The PDK used here is ASAP7 with modified .lib files: the timing, capacitance and power values were changed, while the .lef, .gds and wire RC files are unchanged. All results below are for the modified .lib, and differ from what the original PDK gives.

`config.mk`:
```
export PLATFORM = asap7
export DESIGN_NAME = synfifo_flags
export DESIGN_NICKNAME = d
export VERILOG_FILES = /design/src/rtl/synfifo_pkg.sv /design/src/rtl/synfifo_mem.sv /design/src/rtl/synfifo_flags.sv
export SDC_FILE = /design/constraint.sdc
export NUM_CORES = 1
export LEC_CHECK = 0
export BUFFER_PORTS_ARGS = -buffer_cell BUFx2_ASAP7_75t_R
export CAP_MARGIN = 25
export CORE_MARGIN = 1
export CORE_UTILIZATION = 55
export CORNER = TC
export DETAILED_ROUTE_END_ITERATION = 8
export GPL_ROUTABILITY_DRIVEN = 0
export PLACE_DENSITY = 0.75
export SLEW_MARGIN = 30
export SYNTH_ARGS = -nofsm -noshare
export SYNTH_HDL_FRONTEND = slang
export SYNTH_SLANG_ARGS = --single-unit
export TC_NLDM_LIB_FILES = /design/modified/asap7sc7p5t_AO_RVT_TT_nldm_211120.lib /design/modified/asap7sc7p5t_INVBUF_RVT_TT_nldm_220122.lib /design/modified/asap7sc7p5t_OA_RVT_TT_nldm_211120.lib /design/modified/asap7sc7p5t_SIMPLE_RVT_TT_nldm_211120.lib /design/modified/asap7sc7p5t_SEQ_RVT_TT_nldm_220123.lib
```
`constraint.sdc`:
```
# times in ps, capacitances in fF
create_clock -name clk -period 250 [get_ports clk]
set_input_delay 12.5 -clock clk [delete_from_list [all_inputs] [get_ports clk]]
set_output_delay 12.5 -clock clk [all_outputs]
set_load 1 [all_outputs]
```
`src/rtl/synfifo_pkg.sv`:
```
// Shared constants and helpers for the parametrised synfifo family.
package synfifo_pkg;

    localparam int DEF_WIDTH = 8;
    localparam int DEF_DEPTH = 8;

    function automatic int ptr_w(input int depth);
        return $clog2(depth) + 1;
    endfunction

    function automatic bit is_pow2(input int v);
        return (v > 0) && ((v & (v - 1)) == 0);
    endfunction

    function automatic bit thresh_ok(input int depth, input int af,
                                     input int ae);
        return (af >= 1) && (af <= depth) && (ae >= 0) && (ae <= depth - 1);
    endfunction

endpackage

```
`src/rtl/synfifo_mem.sv`:
```
// WIDTH x DEPTH storage: one synchronous write port, one asynchronous read port.
module synfifo_mem #(
    parameter int WIDTH = 8,
    parameter int DEPTH = 8,
    parameter int AW    = 3
) (
    input  logic             clk,
    input  logic             we_i,
    input  logic [AW-1:0]    waddr_i,
    input  logic [WIDTH-1:0] wdata_i,
    input  logic [AW-1:0]    raddr_i,
    output logic [WIDTH-1:0] rdata_o
);

    logic [WIDTH-1:0] mem_q [DEPTH];

    always_ff @(posedge clk) begin
        if (we_i) begin
            mem_q[waddr_i] <= wdata_i;
        end
    end

    assign rdata_o = mem_q[raddr_i];

endmodule

```
`src/rtl/synfifo_flags.sv`:
```
// Single-clock FIFO with occupancy count, programmable thresholds,
// sticky error flags and optional first-word-fall-through read.
module synfifo_flags
    import synfifo_pkg::*;
#(
    parameter int WIDTH     = DEF_WIDTH,
    parameter int DEPTH     = DEF_DEPTH,
    parameter int AF_THRESH = 6,
    parameter int AE_THRESH = 2,
    parameter int FWFT      = 0
) (
    input  logic                      clk,
    input  logic                      rst,
    input  logic                      wen,
    input  logic                      ren,
    input  logic [WIDTH-1:0]          wdata,
    input  logic                      err_clr,
    output logic [WIDTH-1:0]          rdata,
    output logic                      full,
    output logic                      empty,
    output logic                      almost_full,
    output logic                      almost_empty,
    output logic [ptr_w(DEPTH)-1:0]   count,
    output logic                      overflow,
    output logic                      underflow
);

    localparam int PW = ptr_w(DEPTH);
    localparam int AW = PW - 1;

    localparam logic [PW-1:0] DEPTH_C = PW'(DEPTH);
    localparam logic [PW-1:0] AF_C    = PW'(AF_THRESH);
    localparam logic [PW-1:0] AE_C    = PW'(AE_THRESH);

    if (DEPTH < 2 || !is_pow2(DEPTH)) begin : g_bad_depth
        $error("synfifo_flags: DEPTH must be a power of two >= 2");
    end
    if (!thresh_ok(DEPTH, AF_THRESH, AE_THRESH)) begin : g_bad_thresh
        $error("synfifo_flags: AF_THRESH/AE_THRESH out of range");
    end
    if (WIDTH < 1) begin : g_bad_width
        $error("synfifo_flags: WIDTH must be >= 1");
    end

    logic [PW-1:0]    wr_ptr_q, wr_ptr_d;
    logic [PW-1:0]    rd_ptr_q, rd_ptr_d;
    logic             ovf_q, ovf_d;
    logic             udf_q, udf_d;
    logic             rd_ok, wr_ok;
    logic [WIDTH-1:0] mem_rd;

    // Wrap bit makes the modulo difference distinguish full from empty.
    assign count        = wr_ptr_q - rd_ptr_q;
    assign empty        = (count == '0);
    assign full         = (count == DEPTH_C);
    assign almost_full  = (count >= AF_C);
    assign almost_empty = (count <= AE_C);
    assign overflow     = ovf_q;
    assign underflow    = udf_q;

    assign rd_ok = ren && !empty;
    assign wr_ok = wen && (!full || rd_ok);

    always_comb begin
        wr_ptr_d = wr_ptr_q;
        rd_ptr_d = rd_ptr_q;
        ovf_d    = ovf_q;
        udf_d    = udf_q;
        if (wr_ok) begin
            wr_ptr_d = wr_ptr_q + 1'b1;
        end
        if (rd_ok) begin
            rd_ptr_d = rd_ptr_q + 1'b1;
        end
        if (err_clr) begin
            ovf_d = 1'b0;
            udf_d = 1'b0;
        end
        if (wen && !wr_ok) begin
            ovf_d = 1'b1;
        end
        if (ren && !rd_ok) begin
            udf_d = 1'b1;
        end
    end

    always_ff @(posedge clk) begin
        if (!rst) begin
            wr_ptr_q <= '0;
            rd_ptr_q <= '0;
            ovf_q    <= 1'b0;
            udf_q    <= 1'b0;
        end else begin
            wr_ptr_q <= wr_ptr_d;
            rd_ptr_q <= rd_ptr_d;
            ovf_q    <= ovf_d;
            udf_q    <= udf_d;
        end
    end

    synfifo_mem #(
        .WIDTH (WIDTH),
        .DEPTH (DEPTH),
        .AW    (AW)
    ) u_mem (
        .clk     (clk),
        .we_i    (wr_ok && rst),
        .waddr_i (wr_ptr_q[AW-1:0]),
        .wdata_i (wdata),
        .raddr_i (rd_ptr_q[AW-1:0]),
        .rdata_o (mem_rd)
    );

    if (FWFT != 0) begin : g_fwft
        assign rdata = mem_rd;
    end else begin : g_reg
        logic [WIDTH-1:0] rdata_q;
        always_ff @(posedge clk) begin
            if (!rst) begin
                rdata_q <= '0;
            end else if (rd_ok) begin
                rdata_q <= mem_rd;
            end
        end
        assign rdata = rdata_q;
    end

endmodule

```
`asap7_excerpts/config.mk`:
```
# Some lines of asap7/config.mk
# A value set with ?= is a default, which the design's own settings replace.
export DONT_USE_CELLS          = *x1p*_ASAP7* *xp*_ASAP7*
export DONT_USE_CELLS          += SDF* ICG*
export PLACE_DENSITY ?= 0.60
export MIN_ROUTING_LAYER       ?= M2
export MIN_CLK_ROUTING_LAYER   ?= M4
export MAX_ROUTING_LAYER       ?= M7
```
`asap7_excerpts/tech.lef`:
```
# Some lines of asap7/lef/asap7_tech_1x_201209.lef
LAYER M2
  TYPE ROUTING ;
  DIRECTION HORIZONTAL ;
  WIDTH 0.018 ;
  PITCH 0.045 0.036 ;
END M2
LAYER M3
  TYPE ROUTING ;
  DIRECTION VERTICAL ;
  PITCH 0.036 ;
  WIDTH 0.018 ;
END M3
LAYER M4
  TYPE ROUTING ;
  DIRECTION HORIZONTAL ;
  PITCH 0.048 ;
  WIDTH 0.024 ;
END M4
LAYER M5
  TYPE ROUTING ;
  DIRECTION VERTICAL ;
  PITCH 0.048 ;
  WIDTH 0.024 ;
END M5
LAYER M6
  TYPE ROUTING ;
  DIRECTION HORIZONTAL ;
  PITCH 0.064 ;
  WIDTH 0.032 ;
END M6
LAYER M7
  TYPE ROUTING ;
  DIRECTION VERTICAL ;
  PITCH 0.064 ;
  WIDTH 0.032 ;
  TYPE ROUTING ;
  DIRECTION VERTICAL ;
END M7
# Some lines of asap7/lef/asap7sc7p5t_28_R_1x_220121a.lef
SITE asap7sc7p5t
  CLASS CORE ;
  SIZE 0.054 BY 0.270 ;
END asap7sc7p5t
```
`asap7_excerpts/setRC.tcl`:
```
# Some lines of asap7/setRC.tcl
# kohm/um and fF/um, for estimates until the routed wires are extracted.
set_layer_rc -layer M2 -resistance 4.62311E-02 -capacitance 1.84542E-01
set_layer_rc -layer M3 -resistance 3.63251E-02 -capacitance 1.53955E-01
set_layer_rc -layer M4 -resistance 2.03083E-02 -capacitance 1.89434E-01
set_layer_rc -layer M5 -resistance 1.93005E-02 -capacitance 1.71593E-01
set_layer_rc -layer M6 -resistance 1.18619E-02 -capacitance 1.76146E-01
set_layer_rc -layer M7 -resistance 1.25311E-02 -capacitance 1.47030E-01
set_wire_rc -signal -resistance 3.23151E-02 -capacitance 1.73323E-01
set_wire_rc -clock -resistance 5.13971E-02 -capacitance 1.44549E-01
```
`asap7_excerpts/modified/cells.lib`:
```
/* modified .lib (not the original values) */
/* An excerpt, not the whole library; the values are the modified ones that the flow read. Cells:
   for some kinds of gate, the type with the most instances after synthesis of the first run. Some
   cells of the worst setup path after layout of the first run are included. Some of that path's
   arcs have their delay table, with only the index points near the path's slews and loads. Where
   several tables fit an arc's edges, the slowest sets its delay; tables that set no delay on this
   path are left out. Further tables are examples, with their first few index points only. All files
   have the units and conditions of the first. Other cells, attributes and tables are omitted. */
/* /design/modified/asap7sc7p5t_AO_RVT_TT_nldm_211120.lib (modified) */
library (asap7sc7p5t_AO_RVT_TT_nldm_211120) {
  delay_model : table_lookup;
  capacitive_load_unit (1,ff);
  leakage_power_unit : "1pW";
  time_unit : "1ps";
  voltage_unit : "1V";
  input_threshold_pct_fall : 50;
  input_threshold_pct_rise : 50;
  nom_voltage : 0.7;
  output_threshold_pct_fall : 50;
  output_threshold_pct_rise : 50;
  slew_lower_threshold_pct_fall : 10;
  slew_lower_threshold_pct_rise : 10;
  slew_upper_threshold_pct_fall : 90;
  slew_upper_threshold_pct_rise : 90;
  lu_table_template (delay_template_7x7_x1) {
    variable_1 : input_net_transition;
    variable_2 : total_output_net_capacitance;
  }
  cell (AO21x1_ASAP7_75t_R) {
    area : 0.08748;
    leakage_power () {
      value : 126.186;
    }
    pin (Y) {
      direction : output;
      function : "(A1 * A2) + (B)";
      max_capacitance : 46.08;
      timing () {
        related_pin : "B";
        timing_sense : positive_unate;
        timing_type : combinational;
        when : "(!A1 * A2)";
        cell_rise (delay_template_7x7_x1) {
          index_1 ("5, 10, 20");
          index_2 ("0.72, 1.44");
          values ( \
            "7.42576, 9.09149", \
            "8.37788, 10.0469", \
            "9.98082, 11.6549" \
          );
        }
      }
    }
    pin (A1) {
      direction : input;
      capacitance : 0.517103;
    }
    pin (A2) {
      direction : input;
      capacitance : 0.530119;
    }
    pin (B) {
      direction : input;
      capacitance : 0.530785;
    }
  }
}
/* /design/modified/asap7sc7p5t_INVBUF_RVT_TT_nldm_220122.lib (modified) */
library (asap7sc7p5t_INVBUF_RVT_TT_nldm_211120) {
  lu_table_template (delay_template_7x7_x1) {
    variable_1 : input_net_transition;
    variable_2 : total_output_net_capacitance;
  }
  cell (BUFx2_ASAP7_75t_R) {
    area : 0.0729;
    leakage_power () {
      value : 276.945;
    }
    pin (Y) {
      direction : output;
      function : "A";
      max_capacitance : 92.16;
    }
    pin (A) {
      direction : input;
      capacitance : 0.400709;
    }
  }
  cell (BUFx3_ASAP7_75t_R) {
    area : 0.08748;
    pin (Y) {
      direction : output;
      function : "A";
      max_capacitance : 92.16;
      timing () {
        related_pin : "A";
        timing_sense : positive_unate;
        timing_type : combinational;
        cell_rise (delay_template_7x7_x1) {
          index_1 ("40, 80, 160");
          index_2 ("2.88, 5.76, 11.52, 23.04");
          values ( \
            "23.578, 27.1568, 33.7915, 46.6861", \
            "29.6168, 33.2288, 39.8687, 52.7873", \
            "37.6512, 41.4659, 48.1208, 60.995" \
          );
        }
      }
    }
    pin (A) {
      direction : input;
      capacitance : 0.472193;
    }
  }
  cell (INVx1_ASAP7_75t_R) {
    area : 0.04374;
    leakage_power () {
      value : 53.7167;
    }
    pin (Y) {
      direction : output;
      function : "!A";
      max_capacitance : 46.08;
      timing () {
        related_pin : "A";
        timing_sense : negative_unate;
        timing_type : combinational;
        cell_rise (delay_template_7x7_x1) {
          index_1 ("20, 40");
          index_2 ("1.44, 2.88");
          values ( \
            "7.78699, 10.7939", \
            "10.5563, 14.4004" \
          );
        }
      }
    }
    pin (A) {
      direction : input;
      capacitance : 0.557935;
    }
  }
}
/* /design/modified/asap7sc7p5t_OA_RVT_TT_nldm_211120.lib (modified) */
library (asap7sc7p5t_OA_RVT_TT_nldm_211120) {
  lu_table_template (delay_template_7x7_x1) {
    variable_1 : input_net_transition;
    variable_2 : total_output_net_capacitance;
  }
  power_lut_template (power_template_7x7_x1) {
    variable_1 : input_transition_time;
    variable_2 : total_output_net_capacitance;
  }
  cell (OA211x2_ASAP7_75t_R) {
    area : 0.11664;
    leakage_power () {
      value : 156.862;
    }
    pin (Y) {
      direction : output;
      function : "(A1 * B * C) + (A2 * B * C)";
      max_capacitance : 92.16;
      internal_power () {
        related_pin : "C";
        when : "(!A1 * A2 * B)";
        rise_power (power_template_7x7_x1) {
          index_1 ("5, 10");
          index_2 ("1.44, 2.88, 5.76");
          values ( \
            "0.118593, 0.122489, 0.127466", \
            "0.117351, 0.121334, 0.126653" \
          );
        }
      }
    }
    pin (A1) {
      direction : input;
      capacitance : 0.536901;
    }
    pin (A2) {
      direction : input;
      capacitance : 0.568599;
    }
    pin (B) {
      direction : input;
      capacitance : 0.433193;
    }
    pin (C) {
      direction : input;
      capacitance : 0.444899;
    }
  }
  cell (OA31x2_ASAP7_75t_R) {
    area : 0.2187;
    pin (Y) {
      direction : output;
      function : "(A1 * B1) + (A2 * B1) + (A3 * B1)";
      max_capacitance : 92.16;
      timing () {
        related_pin : "A3";
        timing_sense : positive_unate;
        timing_type : combinational;
        cell_rise (delay_template_7x7_x1) {
          index_1 ("10, 20, 40");
          index_2 ("11.52, 23.04");
          values ( \
            "33.276, 48.9332", \
            "35.2639, 50.9256", \
            "39.2051, 54.8855" \
          );
        }
      }
    }
    pin (A1) {
      direction : input;
      capacitance : 0.969932;
    }
    pin (A2) {
      direction : input;
      capacitance : 0.974949;
    }
    pin (A3) {
      direction : input;
      capacitance : 1.17;
    }
    pin (B1) {
      direction : input;
      capacitance : 0.55198;
    }
  }
}
/* /design/modified/asap7sc7p5t_SIMPLE_RVT_TT_nldm_211120.lib (modified) */
library (asap7sc7p5t_SIMPLE_RVT_TT_nldm_211120) {
  lu_table_template (delay_template_7x7_x1) {
    variable_1 : input_net_transition;
    variable_2 : total_output_net_capacitance;
  }
  power_lut_template (power_template_7x7_x1) {
    variable_1 : input_transition_time;
    variable_2 : total_output_net_capacitance;
  }
  cell (AND2x2_ASAP7_75t_R) {
    area : 0.08748;
    pin (Y) {
      direction : output;
      function : "(A * B)";
      max_capacitance : 92.16;
      timing () {
        related_pin : "A";
        timing_sense : positive_unate;
        timing_type : combinational;
        cell_rise (delay_template_7x7_x1) {
          index_1 ("10, 20");
          index_2 ("1.44, 2.88, 5.76");
          values ( \
            "10.8392, 12.715, 15.9965", \
            "12.0514, 13.924, 17.1971" \
          );
        }
      }
    }
    pin (A) {
      direction : input;
      capacitance : 0.391494;
    }
    pin (B) {
      direction : input;
      capacitance : 0.426321;
    }
  }
  cell (AND3x1_ASAP7_75t_R) {
    area : 0.08748;
    leakage_power () {
      value : 127.965;
    }
    pin (Y) {
      direction : output;
      function : "(A * B * C)";
      max_capacitance : 46.08;
      internal_power () {
        related_pin : "C";
        rise_power (power_template_7x7_x1) {
          index_1 ("5, 10, 20");
          index_2 ("0.72, 1.44");
          values ( \
            "0.0769198, 0.0802752", \
            "0.0743904, 0.077592", \
            "0.0706614, 0.0735662" \
          );
        }
      }
    }
    pin (A) {
      direction : input;
      capacitance : 0.477702;
    }
    pin (B) {
      direction : input;
      capacitance : 0.447942;
    }
    pin (C) {
      direction : input;
      capacitance : 0.447355;
    }
  }
  cell (FAx1_ASAP7_75t_R) {
    area : 0.20412;
    leakage_power () {
      value : 265.236;
    }
    pin (CON) {
      direction : output;
      function : "(!A * !B) + (!A * !CI) + (!B * !CI)";
      max_capacitance : 46.08;
      timing () {
        related_pin : "CI";
        timing_sense : negative_unate;
        timing_type : combinational;
        when : "(A * !B)";
        cell_fall (delay_template_7x7_x1) {
          index_1 ("5, 10");
          index_2 ("0.72, 1.44, 2.88");
          values ( \
            "9.31682, 12.1379, 17.6746", \
            "10.4155, 13.2447, 18.7863" \
          );
        }
      }
    }
    pin (SN) {
      direction : output;
      function : "(A * B * !CI) + (A * !B * CI) + (!A * B * CI) + (!A * !B * !CI)";
      max_capacitance : 46.08;
    }
    pin (A) {
      direction : input;
      capacitance : 1.51638;
    }
    pin (B) {
      direction : input;
      capacitance : 1.65727;
    }
    pin (CI) {
      direction : input;
      capacitance : 1.2404;
    }
  }
  cell (NAND2x1_ASAP7_75t_R) {
    area : 0.08748;
    leakage_power () {
      value : 114.957;
    }
    pin (Y) {
      direction : output;
      function : "(!A) + (!B)";
      max_capacitance : 46.08;
    }
    pin (A) {
      direction : input;
      capacitance : 0.802048;
    }
    pin (B) {
      direction : input;
      capacitance : 0.802168;
    }
  }
  cell (NAND2x2_ASAP7_75t_R) {
    area : 0.1458;
    pin (Y) {
      direction : output;
      function : "(!A) + (!B)";
      max_capacitance : 92.16;
      timing () {
        related_pin : "A";
        timing_sense : negative_unate;
        timing_type : combinational;
        cell_rise (delay_template_7x7_x1) {
          index_1 ("20, 40");
          index_2 ("2.88, 5.76");
          values ( \
            "14.3913, 18.8926", \
            "19.4682, 24.7063" \
          );
        }
      }
    }
    pin (A) {
      direction : input;
      capacitance : 1.55686;
    }
    pin (B) {
      direction : input;
      capacitance : 1.65201;
    }
  }
  cell (NOR2x1_ASAP7_75t_R) {
    area : 0.08748;
    leakage_power () {
      value : 158.381;
    }
    pin (Y) {
      direction : output;
      function : "(!A * !B)";
      max_capacitance : 46.08;
      timing () {
        related_pin : "A";
        timing_sense : negative_unate;
        timing_type : combinational;
        cell_rise (delay_template_7x7_x1) {
          index_1 ("5, 10, 20");
          index_2 ("0.72, 1.44, 2.88");
          values ( \
            "6.17244, 8.03836, 11.7142", \
            "7.17242, 9.05307, 12.7481", \
            "8.76012, 10.8528, 14.5676" \
          );
        }
      }
    }
    pin (A) {
      direction : input;
      capacitance : 1.09148;
    }
    pin (B) {
      direction : input;
      capacitance : 1.10873;
    }
  }
  cell (OR3x1_ASAP7_75t_R) {
    area : 0.08748;
    leakage_power () {
      value : 202.512;
    }
    pin (Y) {
      direction : output;
      function : "(A) + (B) + (C)";
      max_capacitance : 46.08;
      timing () {
        related_pin : "A";
        timing_sense : positive_unate;
        timing_type : combinational;
        cell_rise (delay_template_7x7_x1) {
          index_1 ("5, 10");
          index_2 ("0.72, 1.44");
          values ( \
            "8.51501, 10.4736", \
            "9.58746, 11.5423" \
          );
        }
      }
    }
    pin (A) {
      direction : input;
      capacitance : 0.473207;
    }
    pin (B) {
      direction : input;
      capacitance : 0.44245;
    }
    pin (C) {
      direction : input;
      capacitance : 0.442678;
    }
  }
  cell (XNOR2x1_ASAP7_75t_R) {
    area : 0.17496;
    pin (Y) {
      direction : output;
      function : "(A * B) + (!A * !B)";
      max_capacitance : 46.08;
      timing () {
        related_pin : "B";
        timing_sense : positive_unate;
        timing_type : combinational;
        when : "A";
        cell_fall (delay_template_7x7_x1) {
          index_1 ("10, 20, 40");
          index_2 ("0.72, 1.44, 2.88, 5.76");
          values ( \
            "15.1491, 17.0615, 20.5839, 27.2461", \
            "17.9298, 19.8453, 23.3582, 30.0277", \
            "22.5117, 24.4624, 28.0475, 34.7154" \
          );
        }
      }
    }
    pin (A) {
      direction : input;
      capacitance : 1.32202;
    }
    pin (B) {
      direction : input;
      capacitance : 1.31922;
    }
  }
  cell (XNOR2x2_ASAP7_75t_R) {
    area : 0.16038;
    leakage_power () {
      value : 335.883;
    }
    pin (Y) {
      direction : output;
      function : "(A * B) + (!A * !B)";
      max_capacitance : 92.16;
    }
    pin (A) {
      direction : input;
      capacitance : 0.84621;
    }
    pin (B) {
      direction : input;
      capacitance : 0.818103;
    }
  }
}
/* /design/modified/asap7sc7p5t_SEQ_RVT_TT_nldm_220123.lib (modified) */
library (asap7sc7p5t_SEQ_RVT_TT_nldm_220123) {
  lu_table_template (delay_template_7x7) {
    variable_1 : input_net_transition;
    variable_2 : total_output_net_capacitance;
  }
  power_lut_template (passive_power_template_7x1) {
    variable_1 : input_transition_time;
  }
  cell (DFFHQNx1_ASAP7_75t_R) {
    area : 0.2916;
    leakage_power () {
      value : 450.285;
    }
    pin (QN) {
      direction : output;
      function : "IQN";
      max_capacitance : 46.08;
      timing () {
        related_pin : "CLK";
        timing_sense : non_unate;
        timing_type : rising_edge;
        cell_fall (delay_template_7x7) {
          index_1 ("5, 10, 20");
          index_2 ("2.88, 5.76, 11.52");
          values ( \
            "34.188, 41.3953, 53.3616", \
            "35.1962, 42.4037, 54.3671", \
            "37.0935, 44.3028, 56.2703" \
          );
        }
      }
    }
    pin (CLK) {
      direction : input;
      capacitance : 0.384536;
      internal_power () {
        when : "(!D * !QN)";
        fall_power (passive_power_template_7x1) {
          index_1 ("5, 10");
          values ( \
            "0.367256, 0.365059" \
          );
        }
      }
    }
    pin (D) {
      direction : input;
      capacitance : 0.452646;
    }
    ff (IQN,IQNN) {
      clocked_on : "CLK";
      next_state : "!D";
    }
  }
}
```
Results with the modified .lib:
# The excerpt's cells in the synthesized netlist of the first run
[synth_cell_usage] lib_cell="DFFHQNx1" n=82 total_area_um2=23.911
[synth_cell_usage] lib_cell="INVx1" n=81 total_area_um2=3.543
[synth_cell_usage] lib_cell="AND3x1" n=66 total_area_um2=5.774
[synth_cell_usage] lib_cell="AO21x1" n=44 total_area_um2=3.849
[synth_cell_usage] lib_cell="NAND2x1" n=38 total_area_um2=3.324
[synth_cell_usage] lib_cell="OA211x2" n=35 total_area_um2=4.082
[synth_cell_usage] lib_cell="OR3x1" n=34 total_area_um2=2.974
[synth_cell_usage] lib_cell="BUFx2" n=29 total_area_um2=2.114
[synth_cell_usage] lib_cell="AND2x2" n=16 total_area_um2=1.400
[synth_cell_usage] lib_cell="NAND2x2" n=8 total_area_um2=1.166
[synth_cell_usage] lib_cell="NOR2x1" n=6 total_area_um2=0.525
[synth_cell_usage] lib_cell="BUFx3" n=5 total_area_um2=0.437
[synth_cell_usage] lib_cell="OA31x2" n=4 total_area_um2=0.875
[synth_cell_usage] lib_cell="XNOR2x2" n=4 total_area_um2=0.642
[synth_cell_usage] lib_cell="XNOR2x1" n=2 total_area_um2=0.350
[synth_cell_usage] lib_cell="FAx1" n=1 total_area_um2=0.204
[synth_cell_usage] lib_cell="types not in the excerpt (19)" n=65 total_area_um2=7.917
[synth_cell_usage] lib_cell="total" n=520 total_area_um2=63.088

# Cell delays on the worst setup path of the routed design of the first run
# Extracted parasitics: loads include the wires, and delays are computed at the effective capacitance, not at the whole load.
[layout_path_start] path_type="flip-flop to flip-flop" launch_clk_at_ps=49.8
[layout_path_arcs] lib_cell="DFFHQNx1" arc="CLK to QN" edge_in_out="rise to fall" input_wire_delay_ps=0.0 input_slew_ps=19.2 output_load_fF=3.51 cell_delay_ps=38.4 out_arrival_ps=88.2
[layout_path_arcs] lib_cell="INVx1" arc="A to Y" edge_in_out="fall to rise" input_wire_delay_ps=0.2 input_slew_ps=23.2 output_load_fF=2.38 cell_delay_ps=10.2 out_arrival_ps=98.5
[layout_path_arcs] lib_cell="AND2x2" arc="A to Y" edge_in_out="rise to rise" input_wire_delay_ps=0.2 input_slew_ps=13.6 output_load_fF=1.51 cell_delay_ps=11.3 out_arrival_ps=110.0
[layout_path_arcs] lib_cell="FAx1" arc="CI to CON" edge_in_out="rise to fall" input_wire_delay_ps=0.2 input_slew_ps=6.5 output_load_fF=1.64 cell_delay_ps=13.2 out_arrival_ps=123.5
[layout_path_arcs] lib_cell="XNOR2x1" arc="B to Y" edge_in_out="fall to fall" input_wire_delay_ps=0.1 input_slew_ps=22.3 output_load_fF=1.38 cell_delay_ps=20.2 out_arrival_ps=143.8
[layout_path_arcs] lib_cell="XNOR2x1" arc="B to Y" edge_in_out="fall to fall" input_wire_delay_ps=0.1 input_slew_ps=13.8 output_load_fF=4.06 cell_delay_ps=24.2 out_arrival_ps=168.1
[layout_path_arcs] lib_cell="NAND2x2" arc="A to Y" edge_in_out="fall to rise" input_wire_delay_ps=0.3 input_slew_ps=27.3 output_load_fF=2.95 cell_delay_ps=16.3 out_arrival_ps=184.7
[layout_path_arcs] lib_cell="OA31x2" arc="A3 to Y" edge_in_out="rise to rise" input_wire_delay_ps=0.3 input_slew_ps=17.8 output_load_fF=16.84 cell_delay_ps=39.1 out_arrival_ps=224.0
[layout_path_arcs] lib_cell="BUFx3" arc="A to Y" edge_in_out="rise to rise" input_wire_delay_ps=6.7 input_slew_ps=61.8 output_load_fF=5.79 cell_delay_ps=30.2 out_arrival_ps=260.9
[layout_path_arcs] lib_cell="AND3x1" arc="B to Y" edge_in_out="rise to rise" input_wire_delay_ps=0.9 input_slew_ps=19.5 output_load_fF=0.67 cell_delay_ps=13.5 out_arrival_ps=275.3
[layout_path_arcs] lib_cell="AO21x1" arc="B to Y" edge_in_out="rise to rise" input_wire_delay_ps=0.1 input_slew_ps=6.6 output_load_fF=0.54 cell_delay_ps=7.3 out_arrival_ps=282.7
[layout_path_end] arrival_time_ps=282.7 t_required_ps=292.7 path_slack_ps=10.0

Results with the modified .lib:
==> results of run 1 <==
## cells in the mapped netlist, drive strengths merged
library cell	n	area share (%)
AO211	1	0.37
AND4	3	0.49
OR4	1	0.18
OA21	30	4.9
AO222	1	0.28
XNOR2	6	1.6
NAND2	46	7.1
OA31	4	1.4
OR3	34	4.7
OAI21	1	0.18
XOR2	1	0.25
FA	1	0.32
AO21	54	7.7
NOR2	6	0.83
AOI211	1	0.28
INV	83	5.8
AO31	2	0.74
AOI21	2	0.37
OA222	1	0.28
DFFHQN	82	38
OA211	35	6.5
AND2	17	2.4
BUF	41	6.0
NAND3	1	0.25
AND3	66	9.2
## final cells by class
class                   count  area (µm²)  share of cell area, %
flip-flops and latches     82       23.91                  35.10
well taps                  78       2.274                  3.339
inverters                  83       3.689                  5.415
clock inverters             3      0.1750                 0.2568
clock buffers              13       1.983                  2.911
multi-input cells         314       31.71                  46.55
repair buffers             56       4.374                  6.421
## per-layer routing
metal,wire length [µm],share of wire [%],up-vias
M7,0,0,-
M5,28,2.3,0
M1,-,-,1775
M4,122,9.9,37
M3,582,47,270
M2,500,41,2388
M6,0,0,0
## power breakdown
| part | internal [W] | switching (W) |
|---|---|---|
| clock network | 0.000195 | 0.000117 |
| logic | 0.000216 | 0.000210 |
| registers | 0.000343 | 0.0000388 |
## through the flow
stage,util (%),std cells,setup slack (ps),total power [W]
floorplan,-,520,16.57,0.0007548
global placement,57.97,599,25.40,0.0008082
detailed placement,57.97,599,21.10,0.0008115
CTS,60.81,629,14.60,0.001121
global route,60.81,629,2.724,0.001159
finish,60.81,629,9.998,0.001119
## worst max-delay path by stage
stage                                   end        start  cells after the start  slack (ps)
after floorplan                 wr_ptr_q[3]  rd_ptr_q[1]                     11          17
after global placement    u_mem.mem_q[3][3]  rd_ptr_q[0]                     10          25
after detailed placement  u_mem.mem_q[3][0]  rd_ptr_q[0]                     10          21
after CTS                             empty  rd_ptr_q[0]                      8          15
after global routing      u_mem.mem_q[3][0]  rd_ptr_q[0]                     10           3
final                     u_mem.mem_q[3][7]  rd_ptr_q[0]                     10          10
## sequential cells by signal, indices dropped and copies added (netlist names)
| name | count |
|---|---|
| overflow | 1 |
| rd_ptr_q | 4 |
| rdata | 8 |
| u_mem.mem_q | 64 |
| underflow | 1 |
| wr_ptr_q | 4 |
## tightest hold or removal path: cells and delay by family
kind / cells / cell delay [ps]
AND/OR/NAND/NOR: 1 / 9
AO/OA/AOI/OAI: 1 / 9
buffers and inverters: 2 / 33
## kinds of logic (layout without fill, tap and decap cells)
group           after synthesis  after routing  synth area share [%]
compound gates              132            132                 22.93
flops                        82             82                 37.90
fa+ha+maj                     1              1                0.3235
buf+inv                     124            155                 11.83
xor+xnor                      7              7                 1.826
simple gates                174            174                 25.19
==> flow_summary.yaml, run 1 <==
status:
  status: "finished, final reports clean"
place:
  port_buffers: 30
  dp_hpwl_um: 853.2
  place_area_um2: 64.94
layout:
  diodes: 0
  fin_nets: 560
  final_cell_mix: "82 x DFFHQNx1, 81 x INVx1, 66 x AND3x1"
  syn2layout_area_growth_pct: 7.973
  stdcell_area_um2: 68.12
  drive_gt1_share_pct: 34.30
  fill_cells: 601
  final_common_cell: "DFFHQNx1"
yosys:
  syn_avg_cell_area_um2: 0.1213
  synthesis.nets: 534
  yosysSeqAreaShare_pct: 37.90
  synthCells: 520
  synth_warnings: 1
  ys_ff_latch: 82
  synth_cell_type_count: 35
  synth_area_um2: 63.09
global_routing:
  grt_pass1_vias: 3975
  m3_usage_pct: 17.86
  grt_pass1_wl_um: 1960
  m4_usage_pct: 2.002
  use_m2_pct: 23.68
  busiest_layer: "M2"
  overflow: 0
  grt_max_degree: 36
  grt_use_total_pct: 9.445
worst_setup_path:
  crit_family: "compound AO/OA/AOI/OAI gates"
  startpoint_type: "flop"
  cp_cell_sequence: "INVx1 > AND2x2 > FAx1 > XNOR2x1 > XNOR2x1 > NAND2x2 > OA31x2 > BUFx3 > AND3x1 > AO21x1"
  crit_fanout: 19
  critPathMaxStageDelay_ps: 39
  crit_type: "reg2reg"
  rrSetupSlack_ps: 10
  slowest_stage: "OA31x2"
  r2r-start: "rd_ptr_q[0]"
  required_ps: 293
  arrival_ps: 283
  timing.rr.end: "u_mem.mem_q[3][7]"
  endpoint_kind: "flop"
  critPathBufInv: 2
  cp_common_cell: "XNOR2x1"
  reg2regPathDepth: 10
clock_network:
  cts_resized: 0
  cts_buffers: 9
  cts_tree: "done"
  cts_sinks: 82
  cts_hold_buf: 14
  postCtsSetupBuffers: 0
  htree_num_levels: 3
  cts.path.max_buffers: 2
  clock_latency_ps: 50
  clk_pin_slew_ps: 20
  root_buffer: "BUFx4"
floorplanning:
  dieHeight_um: 12.71
  io-pin-count: 31
  coreArea_um2: 112.0
  dieArea_um2: 161.5
  die_width_um: 12.71
  start_util_pct: 56.32
  rows: 39
worst_hold_path:
  whs_path_depth: 4
  hp-class: "in2reg"
  worstHoldStart: "wdata[7]"
  hold_end: "u_mem.mem_q[6][7]"
drt:
  wl_um: 1234
  drc: 0
  dr_total_vias: 4470
  drtIter0Drc: 92
  wl_per_cell_um: 1.962
  drt-vias-per-instance: 7.107
  firstDrtPassIters: 4
  ant_nets: 0
pwr:
  worst_ir_drop_vdd_v: 0.007849
  cellPowerDensity_nw_per_um2: 16430
  leakagePower_nw: 97.27
sta:
  finalCritPeriodShare_pct: 96.00
  setup_viol: 0
  drv_slew: 0
  fin_hold_ws_ps: 4.081
  maxSlewHeadroom_pct: 71.61
  hold_viol: 0
  tns_ps: 0
  min_period_ps: 240.0
  grt_setup_unrepaired: "no"
  max_clock_freq_mhz: 4167
  final.setup_skew_ps: 3.199
  worst-slew-pin-transition_ps: 90.85
job:
  cap_violations: 0
Note: power is estimated with default switching activity, not from simulation.
==> run 2: changes to the inputs <==
==> constraint.sdc (replaced) <==
# times in ps, capacitances in fF
create_clock -name clk -period 250 [get_ports clk]
set_input_delay 25 -clock clk [delete_from_list [all_inputs] [get_ports clk]]
set_output_delay 25 -clock clk [all_outputs]
set_load 1 [all_outputs]
Results with the modified .lib:
==> run 2 against run 1 <==
Clock power decreased by 18%. Largest cell class unchanged. Utilization decreased by 1.1 points. Fmax rose by 0.91%. Largest power group unchanged. Hold slack got worse by 0.60 ps.
==> flow_summary.yaml, run 2 (synthesis gave the netlist of run 1 again) <==
status:
  status: "finished, final reports clean"
floorplanning:
  dieArea_um2: 161.5
  coreArea_um2: 112.0
  die_width_um: 12.71
  dieHeight_um: 12.71
  rows: 39
  start_util_pct: 56.32
  io-pin-count: 31
clock_network:
  cts_buffers: 9
  cts_sinks: 82
  htree_num_levels: 3
  root_buffer: "BUFx4"
  cts.path.max_buffers: 2
  clk_pin_slew_ps: 21
  clock_latency_ps: 51
  cts_tree: "done"
sta:
  maxSlewHeadroom_pct: 68.32
  grt_setup_unrepaired: "no"
  hold_viol: 0
  max_clock_freq_mhz: 4204
  layout_setup_ws_ps: 12.16
  min_period_ps: 237.8
  final.setup_skew_ps: 3.330
  worst-slew-pin-transition_ps: 101.4
  fin_hold_ws_ps: 3.478
  tns_ps: 0
  drv_slew: 0
  setup_viol: 0
  finalCritPeriodShare_pct: 95.14
worst_setup_path:
  slowest_stage: "DFFHQNx2"
  crit_type: "reg2out"
  crit_fanout: 8
  timing.rr.end: "u_mem.mem_q[5][6]"
  required_ps: 225
  cp_cell_sequence: "INVx1 > FAx1 > XNOR2x1 > XNOR2x1 > AND3x1 > AND3x1 > BUFx2"
  arrival_ps: 213
  rrSetupSlack_ps: 24
  reg2regPathDepth: 9
  endpoint_kind: "output port"
  startpoint_type: "flop"
  r2r-start: "rd_ptr_q[1]"
  critPathMaxStageDelay_ps: 42
drt:
  drt-vias-per-instance: 7.185
  drc: 0
  drtIter0Drc: 96
  dr_total_vias: 4433
  firstDrtPassIters: 4
  wl_per_cell_um: 2.010
  wl_um: 1240
  ant_nets: 0
worst_hold_path:
  hold_end: "u_mem.mem_q[6][3]"
  whs_path_depth: 2
  hp-class: "in2reg"
  worstHoldStart: "wdata[3]"
place:
  place_area_um2: 64.88
  dp_cells: 599
  place_ws_ps: 26.36
  port_buffers: 30
  dp_hpwl_um: 882.6
pwr:
  combPwrFrac_pct: 40.0
  switching_power_w: 0.0003658
  intPower_w: 0.0006997
  leakagePower_nw: 94.00
  swShare_pct: 34.33
  clkPwrFrac_pct: 24.1
  cellPowerDensity_nw_per_um2: 15940
  seq_power_share_pct: 35.9
  worst_ir_drop_vdd_v: 0.007253
layout:
  final_cell_mix: "81 x INVx1, 81 x DFFHQNx1, 66 x AND3x1"
  drive_gt1_share_pct: 33.02
  diodes: 0
  largest_register_ffs: 64
  instances_no_fill: 617
  syn2layout_area_growth_pct: 5.962
  stdcell_area_um2: 66.85
  regMostFlops: "u_mem.mem_q"
  fin_nets: 549
global_routing:
  grt_use_total_pct: 9.598
  grt_max_degree: 43
  overflow: 0
  grt_pass1_wl_um: 2002
  grt_pass1_vias: 4074
job:
  cap_violations: 0
run 2: area by class of cell:
class | instances | area (µm²)
Tap cell | 78 | 2.274
Timing Repair Buffer | 45 | 3.543
Clock inverter | 4 | 0.2770
Inverter | 83 | 3.689
Clock buffer | 11 | 1.429
Multi-Input combinational cell | 314 | 31.71
Sequential cell | 82 | 23.93
Fill cell | 648 | 45.17
run 2: how the worst max path moves through the flow:
| stage | cells after the start | slack (ps) | end | from |
|---|---|---|---|---|
| 6_report | 7 | 12 | empty | rd_ptr_q[1] |
| 5_1_grt | 7 | 3 | empty | rd_ptr_q[1] |
| 4_1_cts | 8 | 5 | empty | rd_ptr_q[0] |
| 3_5_place_dp | 10 | 26 | u_mem.mem_q[5][5] | rd_ptr_q[0] |
| 3_3_place_gp | 10 | 30 | u_mem.mem_q[5][6] | rd_ptr_q[0] |
| 2_1_floorplan | 11 | 17 | wr_ptr_q[3] | rd_ptr_q[1] |
run 2: through the flow:
step / power (W) / utilization (%)
6_report: 0.001066 / 59.68
3_5_place_dp: 0.0008134 / 57.92
4_1_cts: 0.001064 / 59.51
5_1_grt: 0.001108 / 59.68
2_1_floorplan: 0.0007548 / -
3_3_place_gp: 0.0008078 / 57.92
run 2: power groups by stage:
stage / sequential (W) / combinational (W) / clock, W
2_1_floorplan: 0.000385 / 0.000370 / 0
3_3_place_gp: 0.000392 / 0.000416 / 0
3_5_place_dp: 0.000393 / 0.000420 / 0
4_1_cts: 0.000384 / 0.000423 / 0.000257
5_1_grt: 0.000387 / 0.000452 / 0.000269
6_report: 0.000382 / 0.000427 / 0.000257
run 2: what timing repair did:
| item | 4_1_cts | 5_1_grt |
|---|---|---|
| setup endpoints to repair | 0 | 1 |
| gates resized for setup | 0 | 1 |
| hold buffers | 1 | 0 |
| endpoints found under the hold margin | 2 | 0 |
| setup buffers | 0 | 2 |
run 2: critical path: cells and delay by family (launching register included):
kind / cells / cell delay [ps]
XOR/XNOR: 2 / 45
flip-flops: 1 / 42
AND/OR/NAND/NOR: 2 / 34
buffers and inverters: 2 / 24
adder cells (fa/ha/maj): 1 / 17
run 2: layer usage:
layer  global-route usage (%)  wire, µm  vias to the layer above
M7                          0         0                        -
M6                          0         0                        0
M5                      2.622        25                        0
M4                      2.319       120                       29
M3                      18.25       592                      297
M2                      23.84       502                     2355
M1                          -         -                     1752
==> run 3: changes to the inputs <==
--- a/config.mk
+++ b/config.mk
@@ -5,6 +5,7 @@
 export SDC_FILE = /design/constraint.sdc
 export NUM_CORES = 1
 export LEC_CHECK = 0
+export ABC_AREA = 1
 export BUFFER_PORTS_ARGS = -buffer_cell BUFx2_ASAP7_75t_R
 export CAP_MARGIN = 25
 export CORE_MARGIN = 1
Results with the modified .lib:
==> run 3 against run 2 <==
Clock power shrank 13%. Hold slack got worse by 0.075 ps. Cell area is 19% higher. Critical path type unchanged.
==> flow_summary.yaml, run 3 <==
status:
  status: "finished, final reports clean"
pwr:
  leakagePower_nw: 105.6
  intPower_w: 0.0007438
  switching_power_w: 0.0005613
  clkPwrFrac_pct: 17.1
  cellPowerDensity_nw_per_um2: 16470
  worst_ir_drop_vdd_v: 0.004863
  swShare_pct: 43.00
  seq_power_share_pct: 30.5
  combPwrFrac_pct: 52.4
floorplanning:
  die_width_um: 13.86
  rows: 43
  start_util_pct: 56.33
  dieHeight_um: 13.86
  io-pin-count: 31
  dieArea_um2: 192.0
  coreArea_um2: 137.3
layout:
  final_cell_mix: "102 x INVx1, 82 x AOI21x1, 82 x DFFHQNx1"
  fill_cells: 749
  seqCellArea_um2: 23.91
  largest_register_ffs: 64
  multiInputGateArea_um2: 42.02
  drive_gt1_share_pct: 32.21
  regMostFlops: "u_mem.mem_q"
  fin_nets: 630
  syn2layout_area_growth_pct: 2.450
  diodes: 0
  final_common_cell: "INVx1"
sta:
  worst-slew-pin-transition_ps: 142.4
  fin_hold_ws_ps: 3.403
  max_clock_freq_mhz: 4384
  drv_slew: 0
  finalCritPeriodShare_pct: 91.24
  final.setup_skew_ps: 3.548
  setup_viol: 0
  hold_viol: 0
  maxSlewHeadroom_pct: 55.49
  min_period_ps: 228.1
  tns_ps: 0
  grt_setup_unrepaired: "no"
worst_setup_path:
  required_ps: 225
  crit_type: "reg2out"
  arrival_ps: 203
  crit_fanout: 10
  startpoint_type: "flop"
  endpoint_kind: "output port"
global_routing:
  grt_pass1_wl_um: 2180
  grt_max_degree: 78
  grt_pass1_vias: 4580
  overflow: 0
  grt_use_total_pct: 8.797
clock_network:
  postCtsSetupBuffers: 0
  cts.path.max_buffers: 2
  cts_sinks: 82
  cts_buffers: 9
  cts_tree: "done"
  root_buffer: "BUFx4"
  htree_num_levels: 3
  clock_latency_ps: 51
  clk_pin_slew_ps: 20
yosys:
  synth.largest_area_cell: "DFFHQNx1"
  synth.area.top_cells: "DFFHQNx1 31%, AOI21x1 12%, NOR2x2 11%, AND4x1 8.4%, OA21x2 7.0%"
  synth-compound-area-share_pct: 26.64
  synth_top_area_share_pct: 30.91
  ys_top_cells_by_count: "102 x INVx1, 82 x AOI21x1, 82 x DFFHQNx1"
  synthAdderAreaFrac_pct: 0.2639
  synth_area_um2: 77.35
  synthesis.nets: 627
  async_reset_ff_share_pct: 0
  synth_ff_type: "DFFHQNx1"
  synth_warnings: 1
  yosysSeqAreaShare_pct: 30.91
  synth_xor_area_share_pct: 1.451
  synthSimpleGateAreaFrac_pct: 25.98
  ys_ff_latch: 82
  synth_cell_type_count: 26
  syn_avg_cell_area_um2: 0.1262
  synthCells: 613
  synth_comb_area_leader: "compound AO/OA/AOI/OAI gates"
  yosysMostFrequentCell: "INVx1"
drt:
  dr_total_vias: 4981
  wl_um: 1330
  ant_nets: 0
  firstDrtPassIters: 4
  drc: 0
  drtIter0Drc: 57
  drt-vias-per-instance: 7.045
  wl_per_cell_um: 1.881
job:
  cap_violations: 0
place:
  dp_hpwl_um: 928.6
  port_buffers: 30
worst_hold_path:
  hp-class: "in2reg"
[run 3: kinds of logic after synthesis]
kind of cell / after synthesis
and+or+nand+nor: 177
buffers and inverters: 166
DFF: 82
xor gates and xnor gates: 7
adders and majority gates: 1
AOI/OAI and AO/OA: 180
[run 3: stage by stage]
| step | total power, W | area [µm²] | setup WS [ps] | utilization [%] | std cells |
|---|---|---|---|---|---|
| floorplan | 0.001041 | 77.35 | 5.907 | - | 613 |
| global placement | 0.001087 | 77.54 | 45.69 | 56.47 | 688 |
| detailed placement | 0.001097 | 77.54 | 44.58 | 56.47 | 688 |
| CTS | 0.001314 | 79.24 | 21.95 | 57.71 | 707 |
| global route | 0.001363 | 79.24 | 13.22 | 57.71 | 707 |
| finish | 0.001305 | 79.24 | 21.91 | 57.71 | 707 |
[run 3: metal layers]
metal	global-route usage (%)	wire (µm)	vias to the layer above
M1	-	-	2013
M5	2.633	29	0
M3	18.21	675	190
M4	1.703	86	32
M7	0	0	-
M6	0	0	0
M2	20.18	539	2746
[run 3: repair_timing]
| action | in CTS | in global routing |
|---|---|---|
| resized for setup | 0 | 0 |
| hold endpoints to repair | 6 | 0 |
| hold buffers | 3 | 0 |
[run 3: final timing paths]
check               startpoint           endpoint  slack [ps]  cells past startpoint
min                        wen           overflow           3                      3
min reg2reg  u_mem.mem_q[6][5]  u_mem.mem_q[6][5]          33                      3
max                rd_ptr_q[1]              empty          22                      7
max reg2reg        rd_ptr_q[1]  u_mem.mem_q[7][5]          33                      9
[run 3: power by group through the flow]
stage | Combinational (W) | Sequential (W) | Clock, W
6_report | 0.000684 | 0.000398 | 0.000224
5_1_grt | 0.000722 | 0.000403 | 0.000238
3_5_place_dp | 0.000688 | 0.000409 | 0
3_3_place_gp | 0.000680 | 0.000407 | 0
4_1_cts | 0.000690 | 0.000399 | 0.000225
2_1_floorplan | 0.000642 | 0.000399 | 0
[run 3: area by class of cell]
cell class / instances / share of cell area, %
Multi-Input combinational cell: 365 / 53.03
Sequential cell: 82 / 30.17
Inverter: 107 / 6.145
Timing Repair Buffer: 51 / 5.612
Tap cell: 86 / 3.165
Clock buffer: 11 / 1.454
Clock inverter: 5 / 0.4232
[run 3: critical path: stages, from the launching register on]
cell,delay [ps]
DFFHQNx1,49
INVx8,8
FAx1,19
AND3x1,17
OAI21x1,9
INVx1,4
AND3x1,23
BUFx2,21
